===== src/rtl/xbar_feeder.sv =====
// Staging and sequencing front end for the PE crossbar: serially loads one word per PE,
// then replays the bank for a programmed number of cycles with a chosen select pattern.
module xbar_feeder #(
  parameter int DATA_TYPE = 16,
  parameter int NUM_PES   = 16,
  parameter int LOG2_PES  = 4
) (
  input  logic                          clk,
  input  logic                          rst,
  input  logic                          i_cfg_valid,
  input  logic [1:0]                    i_cfg_mode,
  input  logic [7:0]                    i_cfg_repeat,
  input  logic                          i_valid,
  input  logic [DATA_TYPE-1:0]          i_data,
  output logic                          o_ready,
  output logic [NUM_PES*DATA_TYPE-1:0]  o_data_bus,
  output logic [LOG2_PES*NUM_PES-1:0]   o_mux_bus,
  output logic                          o_bus_valid,
  output logic                          o_busy,
  output logic                          o_done
);

  typedef enum logic [1:0] {IDLE, LOAD, ISSUE} state_t;

  state_t                state_reg, state_next;
  logic [1:0]            mode_reg, mode_next;
  logic [7:0]            repeat_reg, repeat_next;
  logic [LOG2_PES-1:0]   load_idx_reg, load_idx_next;
  logic [7:0]            k_reg, k_next;
  logic                  done_reg, done_next;
  logic                  load_fire;

  assign load_fire = (state_reg == LOAD) && i_valid;

  always_ff @(posedge clk or posedge rst) begin
    if (rst) begin
      state_reg    <= IDLE;
      mode_reg     <= 2'd0;
      repeat_reg   <= 8'd1;
      load_idx_reg <= '0;
      k_reg        <= 8'd0;
      done_reg     <= 1'b0;
    end else begin
      state_reg    <= state_next;
      mode_reg     <= mode_next;
      repeat_reg   <= repeat_next;
      load_idx_reg <= load_idx_next;
      k_reg        <= k_next;
      done_reg     <= done_next;
    end
  end

  always_comb begin
    state_next    = state_reg;
    mode_next     = mode_reg;
    repeat_next   = repeat_reg;
    load_idx_next = load_idx_reg;
    k_next        = k_reg;
    done_next     = 1'b0;
    case (state_reg)
      IDLE: begin
        if (i_cfg_valid) begin
          mode_next     = i_cfg_mode;
          repeat_next   = (i_cfg_repeat == 8'd0) ? 8'd1 : i_cfg_repeat;
          load_idx_next = '0;
          k_next        = 8'd0;
          state_next    = LOAD;
        end
      end
      LOAD: begin
        if (i_valid) begin
          load_idx_next = load_idx_reg + LOG2_PES'(1);
          if (load_idx_reg == LOG2_PES'(NUM_PES - 1)) begin
            k_next     = 8'd0;
            state_next = ISSUE;
          end
        end
      end
      ISSUE: begin
        if (k_reg == repeat_reg - 8'd1) begin
          k_next     = 8'd0;
          done_next  = 1'b1;
          state_next = IDLE;
        end else begin
          k_next = k_reg + 8'd1;
        end
      end
      default: state_next = IDLE;
    endcase
  end

  assign o_ready     = (state_reg == LOAD);
  assign o_bus_valid = (state_reg == ISSUE);
  assign o_busy      = (state_reg == LOAD) || (state_reg == ISSUE);
  assign o_done      = done_reg;

  // One register per slot so each can be written by its own load index match.
  for (genvar gi = 0; gi < NUM_PES; gi++) begin : g_slot
    logic [DATA_TYPE-1:0] slot_reg;
    always_ff @(posedge clk or posedge rst) begin
      if (rst) begin
        slot_reg <= '0;
      end else if (load_fire && (load_idx_reg == LOG2_PES'(gi))) begin
        slot_reg <= i_data;
      end
    end
    assign o_data_bus[gi*DATA_TYPE +: DATA_TYPE] = slot_reg;
  end

  // Select arithmetic wraps naturally in LOG2_PES bits.
  for (genvar gi = 0; gi < NUM_PES; gi++) begin : g_sel
    logic [LOG2_PES-1:0] sel;
    always_comb begin
      sel = '0;
      if (state_reg == ISSUE) begin
        case (mode_reg)
          2'd0:    sel = LOG2_PES'(gi);
          2'd1:    sel = k_reg[LOG2_PES-1:0];
          2'd2:    sel = LOG2_PES'(gi) + k_reg[LOG2_PES-1:0];
          default: sel = LOG2_PES'(NUM_PES - 1 - gi);
        endcase
      end
    end
    assign o_mux_bus[gi*LOG2_PES +: LOG2_PES] = sel;
  end

endmodule


===== config.mk =====
export PLATFORM = ihp-sg13g2
export DESIGN_NAME = xbar_feeder
export DESIGN_NICKNAME = d
export VERILOG_FILES = /design/src/rtl/xbar_feeder.sv
export SDC_FILE = /design/constraint.sdc
export NUM_CORES = 1
export LEC_CHECK = 0
export BUFFER_PORTS_ARGS = -buffer_cell sg13g2_buf_2
export CAP_MARGIN = 0
export CORE_UTILIZATION = 45
export CTS_BUF_LIST = sg13g2_buf_16
export DETAILED_ROUTE_END_ITERATION = 12
export GPL_TIMING_DRIVEN = 0
export PLACE_DENSITY = 0.71
export SLEW_MARGIN = 10
export SYNTH_ARGS = -nofsm -noshare
export SYNTH_HDL_FRONTEND = slang
export SYNTH_SLANG_ARGS = --single-unit

===== constraint.sdc =====
create_clock -name clk -period 6.1 [get_ports clk]
set_input_delay 0.61 -clock clk [delete_from_list [all_inputs] [get_ports clk]]
set_output_delay 0.61 -clock clk [all_outputs]
set_load 0.01 [all_outputs]

# Word-level counts from Yosys, hierarchy flattened
# Index checks and enable logic that the tools add are counted.
# classes
muxes	48
reduce_logical	29
n_addsub	18
n_eq_ne	24
# ops
op	count
4-bit one-hot mux with 3 select lines	15
4-bit 2-to-1 mux	18
8-bit 2-to-1 mux	5
4-bit adder, first input constant	8
4-bit == test, second input constant	8
8-bit one-hot mux with 3 select lines	1
1-bit logical AND	17
3-bit by 4-bit adder with 4-bit output, first input constant	4
4-bit by 3-bit == test with 1-bit output, second input constant	4
4-bit one-hot mux with 2 select lines	2
2-bit by 4-bit adder with 4-bit output, first input constant	2
8-bit by 1-bit adder with 8-bit output, second input constant	1
4-bit by 2-bit == test with 1-bit output, second input constant	2
8-bit == test	1
8-bit zero test	1
2-bit 2-to-1 mux	4
4-bit AND reduction	2
8-bit by 1-bit subtractor with 8-bit output, second input constant	1
2-bit one-hot mux with 3 select lines	1
1-bit by 4-bit adder with 4-bit output, first input constant	1
4-bit by 1-bit adder with 4-bit output, second input constant	1
2-bit by 1-bit == test with 1-bit output, second input constant	2
2-bit == test, second input constant	2
4-bit by 1-bit == test with 1-bit output, second input constant	1
11 further kinds	15
# totals
output_inout_bits	324
in_bits	30
elab_cells	141
register_bits	281

# Logic depth before layout (Yosys ltp)
# Gate-level depths: netlist of run 1.
# depth
word_depth	4
mapped_depth	9
mapped_depth_nobuf	6

# Least setup slack after synthesis of run 1
# No wires, ideal clock.
# synth_timing
path_kind	register to output
from	register state_reg[0]
to	output port o_mux_bus[16]
t_arrival_ps	1050
path_stages_with_launch	7
n_path_buf	4
required_ps	5490
slack_ps	4440
path_cell_list	dfrbpq_1 > nand2b_1 > buf_1 > buf_1 > buf_1 > a21oi_1 > buf_1
# synth_between
elab_chain_cells	2
# synth_lines
item	line_no	source
start: declaration	25	state_t state_reg, state_next;
start signal: assignment	44	state_reg <= state_next;
2-bit == test	115	if (state_reg == ISSUE) begin
4-bit 2-to-1 mux	115	
end: declaration	17	output logic [LOG2_PES*NUM_PES-1:0] o_mux_bus,
# No other way between the ends.

# Worst setup path after layout of run 1
# layout_timing
from	register state_reg[0]
to	output port o_mux_bus[40]
# Same word-level chain as after synthesis.

==> metrics, run 1 <==
number of global-route vias before repair=9126; Clk pwr share=a little under a quarter; post-synthesis net count=945; max-fanout violation count=0; post-synth top area share=between 60% and 70%; outcome=finished clean; max_slew headroom=between 80% and 90%; Metal3 wire len=about 26 mm; Top Family by Delay on Critical Path=buffers and inverters; Pint=5.67 mW; synth warn=1; Reg power frac=around 53%; TritonCTS Sinks=approximately 280; num rows=58; CTS tree=built; vias=between 8000 and 9000; fmax=401 MHz; slowest library cell on the worst path=dfrbpq_1; final instance area=approximately 28000 um2; initial drt markers=approximately 550; setup bufs post-CTS=0; post-synth top area cell=dfrbpq_1; Setup crit start=state_reg[0]; Metal2 Wirelength=about 28 mm; MaxCap Viol Count=0; largest net degree at the start of global routing=9; biggest cell delay along the critical path=roughly 220 ps; Die Y-Extent=258 um; WL/cell=around 39 um; Top Ports=~350; Psw=1.65 mW; Reg-to-Reg Start=state_reg[1]; Most common cell on crit path=buf_1; crit start category=flop; total stage count of the critical path=10; initial core utilization=45.8%; global-route wire length before repair=between 70 and 80 mm; Hold/Removal Path Class=reg -> reg; htree depth=3; average size of a mapped cell=24.4 um2; die footprint=66500 um2; n_taps=0; Metal4 routed WL=1.31 mm; Yosys reg bits=around 280; Layout Skew=roughly 6.4 ps; later-pin clock latency in the skew report=260 ps; Cell Chain, Critical Path=nand2b_1, buf_1, buf_1, buf_1, buf_1, buf_1, buf_1, a21oi_1, buf_1, buf_2; proportion of layout cells with a drive suffix above 1=approximately 31%; VDD IR-drop max=2030 uV; Final Cycle Share=40.8%; CTS max path bufs=3; area delta synth->final=27.2%; DRT Pass-1 Iters=5; Comb power frac=between 20% and 30%; die width=around 260 um; Via density=around 6.1; # setup viols final=0; Final Routed Wirelength=~55 mm; overall power=approximately 7.3 mW; cts hold-fix bufs=0; gr usage total=between 10% and 20%; Reg clk slew, reported paths=about 30 ps; Root Driver=buf_16; post-CTS sizing=0; Num CTS Buffers=45; unrepaired setup endpoints after global routing=no; Slew Limit Fails=0; FILL cells=about 2400; Final Hold Fails=0; Lkg Pwr=1510 nW; Main synth FF type=dfrbpq_1; crit path DAT=around 1900 ps; Area after DPL=approximately 26000 um2; Final Wtd Congestion=0.515; mapped cell area=around 22000 um2; Worst EP required=5490 ps; final net count=between 1000 and 1500; worst slew pin tran=about 320 ps; setup_tns=0 ps; Largest register FFs=~260; IO buf count=approximately 340; cell count of the worst reg-to-reg path=11; core area=roughly 49000 um2; Syn Inst Count=915; antenna-violating nets left=0; Switching Fraction=a little under a quarter; fin util=around three fifths; Critical Path Fanout Max=8; HPWL after detailed placement=~44 mm; crit path capture type=output pin; hold_sp=g_slot[8].slot_reg[6]; sequential area share after synthesis=61.6%; P per Cell Area=about 260 nW/um2; drc violations=0; post-layout min period=around 2500 ps; ant diodes=0; Cells on Worst Hold Path=1; Yosys cell types=33; Buf/Inv on CP=8; Congestion Overflow GR=0; Synth area leaders=dfrbpq_1 62%, mux2_1 22%, buf_1 2.9%, buf_8 1.9%, a21oi_1 1.3%; Crit Path Class=reg -> out; initial antenna violation count=0
## logic make-up (layout without fill, tap and decap cells)
kind of cell              after synthesis  count (layout)  share of synthesized area, %
buffers and inverters                 142             633                          6.94
muxes                                 267             267                          21.7
AOI/OAI and AO/OA                      90              90                          4.16
and+or+nand+nor                       123             123                          4.81
xor gates and xnor gates               12              12                         0.780
DFF                                   281             281                          61.6
## cell type report
class	count	area, um2	share of cell area [%]
multi-input combinational	492	7020	24.7
buffer	131	1480	5.22
sequential	281	13800	48.4
clock inverter	1	5.44	0.0192
inverter	11	65.3	0.230
timing repair buffer	440	3800	13.4
clock buffer	50	2270	7.98
## power groups by stage
stage / Sequential [mW] / Clock [mW] / Combinational (mW)
6_report: 3.87 / 1.75 / 1.70
5_1_grt: 3.93 / 1.82 / 1.82
4_1_cts: 3.87 / 1.76 / 1.71
3_5_place_dp: 3.88 / 0 / 1.71
3_3_place_gp: 3.93 / 0 / 1.65
2_1_floorplan: 3.99 / 0 / 0.739
## worst register-to-register path, delay by kind of cell (launching register included)
family / cells / stage delay [ps]
flip-flops: 1 / 200
multiplexers: 1 / 230
AND/OR/NAND/NOR: 4 / 500
buffers and inverters: 6 / 770
## path summary, 6_finish.rpt
kind	slack, ps	to
setup / recovery	3610	o_mux_bus[40]
hold / removal	310	g_slot[8].slot_reg[6]
setup reg to reg	4280	g_slot[7].slot_reg[4]
hold reg to reg	310	g_slot[8].slot_reg[6]
max in group asynchronous	4280	g_slot[8].slot_reg[4]
min in group asynchronous	920	mode_reg[1]
## stage by stage
| step | setup slack [ps] | hold WS (ps) | instances |
|---|---|---|---|
| floorplan | 540 | 307 | 915 |
| global placement | -1250 | 307 | 1252 |
| detailed placement | 3940 | 308 | 1355 |
| CTS | 3640 | 316 | 1406 |
| global route | 3470 | 323 | 1406 |
| finish | 3610 | 312 | 1406 |
## cell usage after synthesis, types with 8 or more instances
library cell / number
a21o_1: 15
a21oi_1: 31
buf_8: 18
nor4_1: 8
nand2_1: 35
inv_1: 10
o21ai_1: 30
nand2b_1: 13
nor2_1: 25
a221oi_1: 9
dfrbpq_1: 281
buf_1: 88
buf_2: 12
mux2_1: 267
buf_4: 9
## cells in the final DEF, fill, tap and decap left out, drive strengths merged, types with 8 or more instances in the layout
master / instances
a21o: 15
a21oi: 31
a221oi: 9
buf: 621
dfrbpq: 281
inv: 12
mux2: 267
nand2: 36
nand2b: 15
nor2: 30
nor4: 8
o21ai: 30
## per-layer routing
layer   global-route usage [%]  part of all wire, %  vias up
Metal2                    24.7                   51     4101
Metal5                       0                0.024        -
Metal1                       -                    -     4337
Metal3                    17.6                   47      174
Metal4                   0.104                  2.4        4
Power figures use the tool's default switching activity.
==> inputs of run 2 (changes only) <==
clock period = 2.3 ns   (was 6.1 ns; I/O delays follow)
==> metrics, run 2 (synthesis results as in run 1) <==
Clk pwr share=a little under a quarter; cell count of the worst reg-to-reg path=11; total stage count of the critical path=10; Final Routed Wirelength=54.6 mm; slowest library cell on the worst path=dfrbpq_1; commonest non-fill, non-tap cell in the layout=buf_2; Pint=approximately 15 mW; Most common cell on crit path=buf_1; Worst EP required=slightly above 2000 ps; Switching Fraction=22.6%; outcome=finished clean; biggest cell delay along the critical path=roughly 220 ps; Layout Skew=between 4 and 5 ps; crit path capture type=output pin; TritonCTS Sinks=~280; Lkg Pwr=between 1500 and 2000 nW; fmax=~480 MHz; pre-CTS setup slack=around 450 ps; drc violations=0; number of global-route vias before repair=between 9000 and 10000; initial core utilization=around 46%; max_slew headroom=87.3%; cts hold-fix bufs=0; CTS max path bufs=3; Top Family by Delay on Critical Path=buffers and inverters; worst slew pin tran=320 ps; Crit Path Class=reg -> out; post-layout min period=roughly 2100 ps; Num CTS Buffers=45; Final Cycle Share=about nine tenths; crit start category=flop; proportion of layout cells with a drive suffix above 1=a little under a third; FF-to-FF End=g_slot[7].slot_reg[4]; area delta synth->final=27.3%; DRT Pass-1 Iters=4; num rows=58; MaxCap Viol Count=0; later-pin clock latency in the skew report=260 ps; Placed Cells=~1400; final setup margin=212 ps; ant diodes=0; n_taps=0; Final Hold Fails=0; Critical Path Fanout Max=8; IO buf count=around 340; Die Y-Extent=258 um; Via density=6.09; Reg power frac=52.8%; gr usage total=a little over a tenth; max-fanout violation count=0; Top Ports=354; initial drt markers=between 500 and 600; global-route wire length before repair=a little under 80 mm; antenna-violating nets left=0; final net count=1433; Largest register FFs=between 200 and 300; vias=~8600; overall power=19.4 mW; Final Wtd Congestion=approximately 0.53; WL/cell=38.8 um; R2R Setup Slk=~520 ps; Root Driver=buf_16; Comb power frac=a little under a quarter; htree depth=3; die width=between 200 and 300 um; setup bufs post-CTS=0; Buf/Inv on CP=8; # setup viols final=0; HPWL after detailed placement=between 40 and 50 mm; Cell Chain, Critical Path=nand2b_1, buf_1, buf_1, buf_1, buf_1, buf_1, buf_1, a21oi_1, buf_1, buf_2; Slew Limit Fails=0; VDD IR-drop max=8880 uV; P per Cell Area=about 680 nW/um2; die footprint=between 60000 and 70000 um2; Congestion Overflow GR=0; initial antenna violation count=0; CTS tree=built; Setup crit start=state_reg[0]; Final Instance Count excl. Fillers=1407; Reg clk slew, reported paths=30 ps; core area=between 40000 and 50000 um2; crit path DAT=1860 ps; Psw=4.39 mW; commonest non-fill, non-tap cells in the layout=349 x buf_2, 281 x dfrbpq_1, 267 x mux2_1; Reg-to-Reg Start=state_reg[1]; largest net degree at the start of global routing=9; crit path capture=o_mux_bus[37]; Hold/Removal Path Class=in -> reg
## run 2: changes by cell type in the layout (fill, tap and decap cells not counted)
cell	previous run	this run
a21oi_1	31	30
a21oi_2	0	1
buf_1	191	192
inv_1	11	10
inv_4	1	2
## run 2: cell type report
| type | instances | area (um2) |
|---|---|---|
| clock inverter | 1 | 5.44 |
| inverter | 11 | 70.8 |
| fill | 2376 | 20300 |
| multi-input combinational | 492 | 7030 |
| sequential | 281 | 13800 |
| clock buffer | 50 | 2270 |
| timing repair buffer | 441 | 3810 |
| buffer | 131 | 1480 |
## run 2: worst min path at each step
stage,end,slack (ps),startpoint,depth (start not counted)
2_1_floorplan,load_idx_reg[1],310,load_idx_reg[1],2
3_3_place_gp,g_slot[9].slot_reg[5],310,g_slot[9].slot_reg[5],1
3_5_place_dp,g_slot[2].slot_reg[9],310,g_slot[2].slot_reg[9],1
4_1_cts,repeat_reg[3],140,i_cfg_repeat[3],2
5_1_grt,repeat_reg[3],140,i_cfg_repeat[3],2
6_report,repeat_reg[6],170,i_cfg_repeat[6],2
## run 2: per-stage QoR
stage	hold slack (ps)	setup TNS [ps]	utilization (%)	area (um2)
floorplan	307	0	-	22300
global placement	307	-485	52.1	25400
detailed placement	309	0	53.7	26200
CTS	136	0	58.3	28400
global route	137	-0.987	58.4	28400
finish	168	0	58.4	28400
## run 2: power by group through the flow
stage | clock network [mW] | logic [mW] | registers, mW
after global routing | 4.87 | 4.85 | 10.4
after CTS | 4.69 | 4.55 | 10.3
after detailed placement | 0 | 4.54 | 10.3
after floorplan | 0 | 1.96 | 10.5
final | 4.66 | 4.51 | 10.3
after global placement | 0 | 4.36 | 10.3
## run 2: worst reg2reg max path, stage by stage (launching register included)
cell and delay [ps]:
dfrbpq_1 200, nand2b_2 180, inv_4 60, nand2_2 60, buf_1 140, or3_1 160
buf_4 90, nor2_2 80, buf_8 120, buf_16 80, buf_1 260, mux2_1 230
## run 2: repair_timing
item                                    4_1_cts  5_1_grt
endpoints found under the setup margin        0        7
gates resized for setup                       0        1
hold endpoints to repair                      0        0
## run 2: per-layer routing
layer / part of all wire [%] / wire, um / global-route usage (%) / up-vias
Metal2: 51 / 27800 / 24.4 / 4073
Metal5: 0 / 0 / 0 / -
Metal1: - / - / - / 4348
Metal4: 1.9 / 1030 / 0.241 / 0
Metal3: 47 / 25800 / 17.7 / 143
